--- src/rtl/bin2onehot_stream.sv ---
// bin2onehot_stream: valid/ready binary-to-one-hot/thermometer decoder with a
// 2-entry skid buffer (OUT + SKID) and a saturating out-of-range error count.
module bin2onehot_stream #(
  parameter int unsigned BIN_W     = 4,
  parameter int unsigned ONE_HOT_W = 16,
  parameter int unsigned ERR_CNT_W = 8
) (
  input  logic                 clk,
  input  logic                 reset,
  input  logic                 in_valid_i,
  output logic                 in_ready_o,
  input  logic [BIN_W-1:0]     bin_i,
  input  logic                 mode_i,
  output logic                 out_valid_o,
  input  logic                 out_ready_i,
  output logic [ONE_HOT_W-1:0] one_hot_o,
  output logic                 err_o,
  output logic [ERR_CNT_W-1:0] err_cnt_o
);

  localparam logic [ERR_CNT_W-1:0] CNT_MAX = {ERR_CNT_W{1'b1}};

  // Stored payload: decoded vector plus its out-of-range flag.
  typedef struct packed {
    logic [ONE_HOT_W-1:0] one_hot;
    logic                 err;
  } beat_t;

  beat_t                out_q, out_d;
  beat_t                skid_q, skid_d;
  logic                 out_valid_q, out_valid_d;
  logic                 skid_valid_q, skid_valid_d;
  logic [ERR_CNT_W-1:0] cnt_q, cnt_d;

  beat_t                dec;
  int unsigned          code;
  logic                 in_range;
  logic                 in_fire;
  logic                 out_fire;

  // Ready is derived from SKID occupancy only, never from out_ready_i.
  assign in_ready_o = !skid_valid_q && !reset;
  assign in_fire    = in_valid_i && in_ready_o;
  assign out_fire   = out_valid_q && out_ready_i;

  // Decode the incoming code before it is registered.
  always_comb begin
    code        = 32'(bin_i);
    in_range    = (code < ONE_HOT_W);
    dec.one_hot = '0;
    dec.err     = !in_range;
    for (int unsigned i = 0; i < ONE_HOT_W; i++) begin
      if (mode_i) begin
        dec.one_hot[i] = in_range && (i <= code);
      end else begin
        dec.one_hot[i] = in_range && (i == code);
      end
    end
  end

  // Next-state for OUT/SKID storage and the saturating error counter.
  always_comb begin
    out_d        = out_q;
    out_valid_d  = out_valid_q;
    skid_d       = skid_q;
    skid_valid_d = skid_valid_q;
    cnt_d        = cnt_q;

    if (skid_valid_q) begin
      if (out_fire) begin
        out_d        = skid_q;
        skid_valid_d = 1'b0;
        if (in_fire) begin
          skid_d       = dec;
          skid_valid_d = 1'b1;
        end
      end
    end else if (in_fire) begin
      if (!out_valid_q || out_fire) begin
        out_d       = dec;
        out_valid_d = 1'b1;
      end else begin
        skid_d       = dec;
        skid_valid_d = 1'b1;
      end
    end else if (out_fire) begin
      out_valid_d = 1'b0;
    end

    if (in_fire && dec.err && (cnt_q != CNT_MAX)) begin
      cnt_d = cnt_q + ERR_CNT_W'(1);
    end
  end

  // State registers with synchronous reset; in-flight beats are discarded.
  always_ff @(posedge clk) begin
    if (reset) begin
      out_q        <= '0;
      skid_q       <= '0;
      out_valid_q  <= 1'b0;
      skid_valid_q <= 1'b0;
      cnt_q        <= '0;
    end else begin
      out_q        <= out_d;
      skid_q       <= skid_d;
      out_valid_q  <= out_valid_d;
      skid_valid_q <= skid_valid_d;
      cnt_q        <= cnt_d;
    end
  end

  assign out_valid_o = out_valid_q;
  assign one_hot_o   = out_q.one_hot;
  assign err_o       = out_q.err;
  assign err_cnt_o   = cnt_q;

endmodule

--- config.mk ---
export PLATFORM = asap7
export DESIGN_NAME = bin2onehot_stream
export DESIGN_NICKNAME = d
export VERILOG_FILES = /design/src/rtl/bin2onehot_stream.sv
export SDC_FILE = /design/constraint.sdc
export NUM_CORES = 1
export LEC_CHECK = 0
export BUFFER_PORTS_ARGS = -buffer_cell BUFx2_ASAP7_75t_R
export CAP_MARGIN = 20
export CORE_MARGIN = 3
export CORE_UTILIZATION = 30
export CORNER = BC
export CTS_CLUSTER_SIZE = 20
export DETAILED_ROUTE_END_ITERATION = 10
export PLACE_DENSITY = 0.5
export SLEW_MARGIN = 25
export SYNTH_ARGS = -nofsm -noshare
export SYNTH_HDL_FRONTEND = slang
export SYNTH_SLANG_ARGS = --single-unit
--- constraint.sdc ---
# times in ps, capacitances in fF
create_clock -name clk -period 150 [get_ports clk]
set_input_delay 22.5 -clock clk [delete_from_list [all_inputs] [get_ports clk]]
set_output_delay 22.5 -clock clk [all_outputs]
set_load 1 [all_outputs]
Word level (Yosys, flattened, before mapping). Index checks and enable logic that the tools add are counted.

Bits in registers: 36. Input port bits: 9. Output and inout bits: 27. Word-level logic and storage cells: 88.

$lt $le $gt $ge: 15. Equality and inequality tests: 19. Mux-type cells: 33. Bitwise gates (word level): 1. Reductions and logical operators: 14.

Operators with widths (number): 17-bit two-way mux (9); 4-bit == test, first input constant (8); 4-bit <= comparator, first input constant (8); 1-bit two-way mux (24); 3-bit by 4-bit == test with 1-bit output, first input constant (4); 3-bit by 4-bit <= comparator with 1-bit output, first input constant (4); 2-bit by 4-bit == test with 1-bit output, first input constant (2); 2-bit by 4-bit <= comparator with 1-bit output, first input constant (2); 3-bit AND reduction (2); 2-bit nonzero test (3); 1-bit by 4-bit == test with 1-bit output, first input constant (1); 1-bit by 4-bit <= comparator with 1-bit output, first input constant (1); 4-bit logical NOT (1); 2-bit by 1-bit inequality test with 1-bit output, second input constant (2); 2-bit inequality test, second input constant (2); 4-bit AND reduction (1); 1-bit logical AND (3); 1-bit logical NOT (3); 1-bit logical OR (1); 1-bit inverter (1).

Longest topological paths before layout. Gate-level depths: netlist of run 1.

Depth after elaboration: 6. Mapped depth: 6. Depth with buffers taken out: 4.

Worst setup path after synthesis of run 1. No wires, ideal clock.

Path type: register -> register. Start: register out_valid_q (netlist: out_valid_o). End: register skid_q[4] in the netlist's numbering. Library setup time: 15.2 ps. Data arrival time: 152.4 ps. Required time: 134.8 ps. Slack: -17.6 ps. Stages on the path, launching flop included: 6. Buffers on the path: 1. Period minus slack after synthesis: 167.6 ps. Cells stage by stage: DFFHQNx1 -> OR2x2 -> OR3x1 -> BUFx6f -> NAND2x1 -> OA211x2.

Word-level cells in the longest chain between the ends: 4. Elaborated cells between the ends (all ways): 7. Those cells by class: eq/ne (3); reduce/logical (4).

Ends and longest elaborated chain: start, declared (RTL line 31) `logic out_valid_q, out_valid_d;`; start signal, assigned (RTL line 106) `out_valid_q <= out_valid_d;`; 1-bit logical NOT / 1-bit logical AND (equally long branches) (RTL line 79, 44); 1-bit logical OR (RTL line 79) `if (!out_valid_q || out_fire) begin`; 2-bit inequality test (no source line); 4-bit AND reduction (no source line) *; end signal, assigned (RTL line 105) `skid_q <= skid_d;`; end, declared (RTL line 30) `beat_t skid_q, skid_d;`.

Mark *: on every way between the ends. The rest lies on a longest branch, timed or not. A chain may end at the register's enable or synchronous reset.

Final worst setup path of run 1.
Start: register out_valid_q (netlist: out_valid_o). End: register skid_q[12] in the netlist's numbering.

Same word-level chain as after synthesis.

==> metrics.txt, run 1 <==
worst setup margin -15.5 ps; Buf+Inv Stages, Crit Path 1; total iterations of the first detailed-routing run 3; crit-path max FO 5; Placer Congestion 0.509; Fin Clk Skew 3.95 ps; Core Footprint 96.6 um2; wire length per cell 2.00 um; synth unique cells 35; YS warnings 1; Critical Path AT 196 ps; setup violators final 32; Critical Path Sink Type flop; Yosys top cell by area DFFHQNx1; crit-path max cell delay 56 ps; ANT cells 0; Clock Pin Slew Worst Setup and Hold Paths 26 ps; DR DRC count 0; Routed Antenna Nets 0; Avg Vias per Cell 6.08; floorplan row count 36; final worst path period need 165 ps; H-tree depth 2; Hold Crit Class in2reg; hold-critical path depth 3; fraction of registers with async set/reset 0%; dpl cell area 35.0 um2; cell count after synthesis 238; status complete, but fails checks; GR peak layer M2; WP data required 181 ps; most frequent cells in the layout DFFHQNx1, BUFx2, INVx1, OA211x2, BUFx3; Fmax achieved 6040 MHz; largest net degree at the start of global routing 21; first-pass GRT wire length 1.07 mm; Max VDD drop 4.00 mV; Starting Density 30.9%; TritonCTS Buffers 5; total power 0.776 mW; via count 2200; final hold viol count 0; Rel. slew slack 86.9%; full die area 255 um2; M4 Usage GRT 1.35%; finished layout cell area 37.5 um2; Max Root-Sink Buffers 2; failing checks setup timing; MaxCap Viol Count 0; Die Y 16.0 um; Mapped Area 29.8 um2; CP Launch Type flop; Pleak 24.3 nW; Setup WS pre-CTS -14.0 ps; Worst path slowest cell DFFHQNx2; share of cells above drive strength 1 45.9%; M2 usage 6.91%; crit-path cells OR2x6 -> OR3x1 -> BUFx3 -> NAND2x1 -> OA211x2; Worst Tran Pin Value 41.8 ps; Layout area overhead 25.8%; IO Pins 36; M3 usage 6.02%; final worst-path cycle share 110%; GR Overflow Total 0; Synth Register Bits 34; CTS tree done; die width 16.0 um; GRT Total Usage 3.22%; clock sink total 34; nets 299; I/O Buffers 26; post-synth top area share 33.3%; Syn Area/Cell 0.125 um2; PwrDens 20700 nW/um2; RSZ-0062 raised after global routing true; critical path type reg2reg; Post-DP HPWL 544 um; vias in the first global route 2021; drt total wl 723 um; Clock Tree Root BUFx2; Final Slew Violations 0; ranking of synthesized cells by area DFFHQNx1, OA211x2, NAND2x1, BUFx2, AOI221x1; FF-to-FF path depth 5; commonest non-fill, non-tap cell in the layout DFFHQNx1; Worst-Skew Late Latency 38 ps; Largest delay share family, worst path simple AND/OR/NAND/NOR gates; Seq/Total Area, Yosys 33.3%; Worst path depth 5; Initial DRC Count 65; Post-synth top flop DFFHQNx1
[cell usage after synthesis, types with 2 or more instances]
cell type and n:
BUFx2 21, OR5x1 2, AOI21x1 2, OAI21x1 2, AO31x2 2, BUFx6f 5, AOI211x1 4, AND2x2 5
AOI221x1 7, NOR2x1 12, OR2x2 10, AND4x1 9, BUFx3 3, OR3x1 4, INVx1 31, OA211x2 23
AO221x2 2, AO21x1 12, DFFHQNx1 34, AND3x1 6, AO32x1 3, OA21x2 7, NAND2x1 20
[power breakdown]
part | leakage (nW) | total, mW | switching, mW | internal, mW
clock network | 0.348 | 0.186 | 0.117 | 0.0695
logic | 18.3 | 0.213 | 0.104 | 0.110
registers | 5.60 | 0.376 | 0.0115 | 0.364
total | 24.3 | 0.776 | 0.232 | 0.544
[tightest hold or removal path, stage by stage]
cell and delay (ps):
BUFx2 12, AO21x1 15, AOI21x1 7
[metal layers]
layer / up-vias / routed length [um]
M1: 911 / -
M3: 76 / 329
M4: 23 / 49
M6: 0 / 0
M2: 1190 / 309
M5: 0 / 35
M7: - / 0
[worst paths after layout]
check                        startpoint                          to  slack (ps)
max            out_valid_o$_SDFFE_PP0P_     skid_q[12]$_SDFFE_PP0P_         -15
min                         out_ready_i    out_valid_o$_SDFFE_PP0P_           6
max reg2reg    out_valid_o$_SDFFE_PP0P_     skid_q[12]$_SDFFE_PP0P_         -15
min reg2reg  one_hot_o[10]$_SDFFE_PP0P_  one_hot_o[10]$_SDFFE_PP0P_          41
[stage by stage]
stage,util [%],setup TNS [ps],hold slack [ps],std cells
5_1_grt,38.8,-506,2.94,362
2_1_floorplan,-,-148,29.2,246
4_1_cts,38.2,-346,3.64,360
3_5_place_dp,36.2,-252,40.6,346
6_report,38.8,-348,5.92,362
3_3_place_gp,36.2,-239,40.7,346
[flip-flops by register name (all words and copies together) (netlist names)]
name          count
one_hot_o        16
out_valid_o       1
skid_q           16
skid_valid_q      1
[final cells by class]
type	count	area (um2)
clock buffer	7	0.554
inverter	33	1.55
sequential	34	9.93
tie	9	0.394
tap	72	2.10
fill	527	59.1
multi-input combinational	141	16.3
timing repair buffer	66	6.66
[kinds of logic after synthesis]
family / after synthesis / synth area share (%)
other cells: 1 / 0.147
flops: 34 / 33.3
simple gates: 73 / 23.5
compound gates: 68 / 29.6
buf+inv: 62 / 13.5
[what timing repair did]
item                                    CTS  global route
gates cloned                              0             2
hold buffers                              0             0
endpoints found under the hold margin     0             0
resized for setup                        17            10
setup buffers                             7             1
endpoints found under the setup margin   32            34
pin swaps                                10             8
Note: power is estimated with default switching activity, not from simulation.
==> run 2: changes to the inputs <==
Settings changed: BUFFER_PORTS_ARGS -buffer_cell BUFx2_ASAP7_75t_R to -buffer_cell BUFx4_ASAP7_75t_R.
==> metrics.txt, run 2 (synthesized netlist as in run 1, its figures left out) <==
status complete, but fails checks; failing checks setup timing; Layout area overhead 26.4%; MaxCap Viol Count 0; vias in the first global route 2101; Switching Fraction 27.2%; largest net degree at the start of global routing 17; finished layout cell area 37.7 um2; combinational share of power 23.2%; Buf+Inv Stages, Crit Path 3; IO Pins 36; crit-path most repeated cell BUFx6f; Core Footprint 96.6 um2; Worst Tran Pin Value 38.7 ps; Max Root-Sink Buffers 2; Initial DRC Count 81; final hold viol count 0; clock sink total 34; critical path type reg2reg; Critical Path AT 198 ps; P_int 0.660 mW; fillcell total 516; Pleak 24.7 nW; TritonCTS Buffers 5; Rel. slew slack 87.9%; I/O Buffers 26; die width 16.0 um; final core occ 39.0%; Fmax achieved 5860 MHz; Starting Density 30.9%; GR Overflow Total 0; Flop pwr share 41.6%; Final Slew Violations 0; Avg Vias per Cell 6.30; floorplan row count 36; final worst path period need 171 ps; H-tree depth 2; Worst path slowest cell DFFHQNx1; Post-DP HPWL 538 um; Fin Clk Skew 3.07 ps; Post-CTS Hold Buffers 0; CTS tree done; hold_ws 6.52 ps; Max VDD drop 4.57 mV; drt total wl 691 um; Hold Crit Class in2reg; Critical Path Sink Type flop; nets 294; Clock Tree Root BUFx2; Die Y 16.0 um; wire length per cell 1.93 um; ANT cells 0; RSZ-0062 raised after global routing true; GRT Total Usage 3.24%; via count 2256; WP data required 178 ps; crit-path max cell delay 42 ps; worst setup margin -20.6 ps; setup violators final 33; first-pass GRT wire length 1.08 mm; crit-path cells BUFx6f -> BUFx6f -> NOR2x2 -> AO31x2 -> BUFx6f -> OA211x2 -> AOI221x1; switching power total 0.246 mW; dpl cell area 35.4 um2; Clk network pwr share 35.3%; full die area 255 um2; final worst-path cycle share 114%; commonest non-fill, non-tap cell in the layout DFFHQNx1; crit-path max FO 8; total iterations of the first detailed-routing run 2; final std cells w/o fill 358; Worst-Skew Late Latency 39 ps; Routed Antenna Nets 0; DR DRC count 0; share of cells above drive strength 1 44.8%; most frequent cells in the layout DFFHQNx1, INVx1, BUFx3, BUFx4, OA211x2; Placed Cells 343; setup TNS -462 ps; PwrDens 24000 nW/um2; Placer Congestion 0.524; Largest delay share family, worst path compound AO/OA/AOI/OAI gates; CP Launch Type flop; Clock Pin Slew Worst Setup and Hold Paths 27 ps
run 2: changes by cell type in the layout (fill, tap and decap cells not counted), sizes merged:
cell  before  now
INV       33   34
BUF       73   68
run 2: final cells by class:
cell class | instances | area (um2) | share of cell area (%)
clock buffers | 7 | 1.04 | 2.75
repair buffers | 61 | 6.50 | 17.3
multi-input cells | 141 | 16.1 | 42.7
inverters | 33 | 1.52 | 4.02
flip-flops and latches | 34 | 9.93 | 26.4
clock inverters | 1 | 0.102 | 0.271
well taps | 72 | 2.10 | 5.57
tie cells | 9 | 0.394 | 1.04
run 2: what timing repair did:
action / in CTS / in global routing
setup endpoints to repair: 33 / 34
gates resized for setup: 11 / 2
pin swaps: 10 / 1
gates cloned: 1 / 0
setup buffers: 5 / 1
run 2: path summary, 6_finish.rpt:
check	from	endpoint	slack, ps	depth (start not counted)
worst min-delay path	in_valid_i	out_valid_o$_SDFFE_PP0P_	7	3
worst max-delay path	skid_valid_q$_SDFF_PP0_	one_hot_o[14]$_SDFFE_PP0P_	-21	7
worst min register to register	one_hot_o[15]$_SDFFE_PP0P_	one_hot_o[15]$_SDFFE_PP0P_	41	1
worst max register to register	skid_valid_q$_SDFF_PP0_	one_hot_o[14]$_SDFFE_PP0P_	-21	7
run 2: worst reg2reg max path: stages (launching register included):
cell	delay, ps
DFFHQNx1	42
BUFx6f	16
BUFx6f	13
NOR2x2	6
AO31x2	24
BUFx6f	18
OA211x2	29
AOI221x1	11
run 2: power by group through the flow:
stage | registers [mW] | logic, mW | clock network (mW)
floorplan | 0.389 | 0.141 | 0
global placement | 0.390 | 0.200 | 0
detailed placement | 0.390 | 0.200 | 0
CTS | 0.377 | 0.211 | 0.324
global route | 0.378 | 0.222 | 0.335
finish | 0.377 | 0.210 | 0.319
run 2: routing by layer:
layer	vias up	global-route usage (%)	part of all wire, %	routed length [um]
M6	0	0	0	0
M3	86	6.17	48	330
M7	-	0	0	0
M2	1242	6.98	41	281
M4	26	1.31	7.2	50
M5	0	1.26	4.1	28
M1	902	-	-	-
run 2: stage by stage:
| step | total power, mW | setup WS, ps |
|---|---|---|
| floorplan | 0.530 | -11.2 |
| global placement | 0.590 | -12.8 |
| detailed placement | 0.590 | -13.4 |
| CTS | 0.913 | -18.8 |
| global route | 0.935 | -25.5 |
| finish | 0.906 | -20.6 |
==> run 3: changes to the inputs <==
Settings changed: REMOVE_ABC_BUFFERS set to 1.
==> metrics.txt, run 3 (synthesized netlist as in run 1, its figures left out) <==
status complete, but fails checks; failing checks setup timing; GRT Total Usage 3.48%; fillcell total 531; final worst path period need 167 ps; crit-path max cell delay 46 ps; ANT cells 0; H-tree depth 2; DR DRC count 0; Setup crit start skid_valid_q$_SDFF_PP0_; Core Footprint 96.6 um2; MaxCap Viol Count 0; Worst path slowest cell DFFHQNx1; Worst-Skew Late Latency 39 ps; CTS tree done; IO Pins 36; Avg Vias per Cell 6.25; Clock Tree Root BUFx2; Clock Pin Slew Worst Setup and Hold Paths 26 ps; total power 0.792 mW; GR Overflow Total 0; floorplan row count 36; Die Y 16.0 um; setup TNS -310 ps; Fin Clk Skew 3.37 ps; Worst path depth 6; setup violators final 33; clock sink total 34; worst setup margin -17.0 ps; Post-DP HPWL 541 um; crit path capture one_hot_o[0]$_SDFFE_PP0P_; Largest delay share family, worst path flip-flops; wire length per cell 2.06 um; Buf+Inv Stages, Crit Path 2; Final Slew Violations 0; via count 2243; I/O Buffers 26; Critical Path AT 198 ps; largest net degree at the start of global routing 18; crit-path cells BUFx6f -> NOR2x2 -> AO31x2 -> BUFx6f -> AND4x1 -> AO32x1; WP data required 181 ps; reg2reg start skid_valid_q$_SDFF_PP0_; vias in the first global route 2115; Placer Congestion 0.514; critical path type reg2reg; Post-CTS Hold Buffers 0; crit-path max FO 7; Fmax achieved 5990 MHz; drt total wl 738 um; Starting Density 30.9%; RSZ-0062 raised after global routing true; most frequent cells in the layout DFFHQNx1, INVx1, BUFx4, OA211x2; WL M2 323 um; crit-path most repeated cell BUFx6f; Max Root-Sink Buffers 2; full die area 255 um2; Rel. slew slack 88.7%; final worst-path cycle share 111%; Layout area overhead 25.1%; TritonCTS Buffers 5; M4 Wirelength 79 um; Max VDD drop 4.91 mV; CP Launch Type flop; total iterations of the first detailed-routing run 2; share of cells above drive strength 1 43.9%; commonest non-fill, non-tap cell in the layout DFFHQNx1; Critical Path Sink Type flop; Hold Crit Class in2reg; FF-to-FF path depth 6; first-pass GRT wire length 1.17 mm; Routed Antenna Nets 0; Initial DRC Count 75; Pleak 23.6 nW; Worst Tran Pin Value 36.2 ps; nets 295; final hold viol count 0; PwrDens 21200 nW/um2; M3 wire len 317 um; FF-to-FF End one_hot_o[0]$_SDFFE_PP0P_; die width 16.0 um; R2R setup slack -17 ps
run 3: how the worst min path moves through the flow:
stage | slack [ps] | cells after the start | startpoint | to
after CTS | 6 | 3 | out_ready_i | out_valid_o$_SDFFE_PP0P_
after detailed placement | 41 | 1 | one_hot_o[10]$_SDFFE_PP0P_ | one_hot_o[10]$_SDFFE_PP0P_
final | 6 | 3 | out_ready_i | out_valid_o$_SDFFE_PP0P_
after global routing | 5 | 3 | out_ready_i | out_valid_o$_SDFFE_PP0P_
after floorplan | 17 | 1 | reset | out_valid_o$_SDFFE_PP0P_
after global placement | 41 | 1 | one_hot_o[10]$_SDFFE_PP0P_ | one_hot_o[10]$_SDFFE_PP0P_
run 3: cell type report:
class | count | area [um2] | share of cell area [%]
multi-input combinational | 142 | 16.0 | 42.9
sequential | 34 | 9.91 | 26.6
timing repair buffer | 61 | 6.68 | 17.9
tap | 72 | 2.10 | 5.63
inverter | 33 | 1.56 | 4.18
clock buffer | 6 | 0.481 | 1.29
tie | 9 | 0.394 | 1.06
clock inverter | 2 | 0.146 | 0.391
run 3: per-layer routing:
metal / GRT usage (%) / share of wire, % / vias up
M1: - / - / 908
M2: 8.14 / 44 / 1211
M3: 6.04 / 43 / 101
M4: 2.04 / 11 / 23
M5: 0.777 / 2.3 / 0
M6: 0 / 0 / 0
M7: 0 / 0 / -
run 3: power by group:
group	total, mW	switching [mW]	internal (mW)
combinational	0.219	0.104	0.115
sequential	0.375	0.0107	0.364
clock	0.198	0.130	0.0685
total	0.792	0.244	0.548
run 3: metrics by stage:
stage                     utilization, %  cells  cell area (um2)  hold slack [ps]  setup WS [ps]
after detailed placement            36.7    345             35.4             40.8          -13.4
after global routing                38.6    359             37.3             4.50          -21.0
after CTS                           38.5    359             37.2             5.85          -14.9
final                               38.6    359             37.3             5.78          -17.0
after floorplan                        -    217             27.6             17.2          -84.4
after global placement              36.7    345             35.4             40.7          -11.5
run 3: worst reg2reg max path: cells and delay by family, from the launching register on:
kind,cells,stage delay [ps]
and+or+nand+nor,2,29
buffers and inverters,2,38
AOI/OAI and AO/OA,2,46
DFF,1,46
run 3: repair_timing:
action | in CTS | in global routing
gates cloned | 1 | 0
resized for setup | 20 | 3
endpoints found under the setup margin | 30 | 35
pin swaps | 14 | 4
setup buffers | 6 | 0
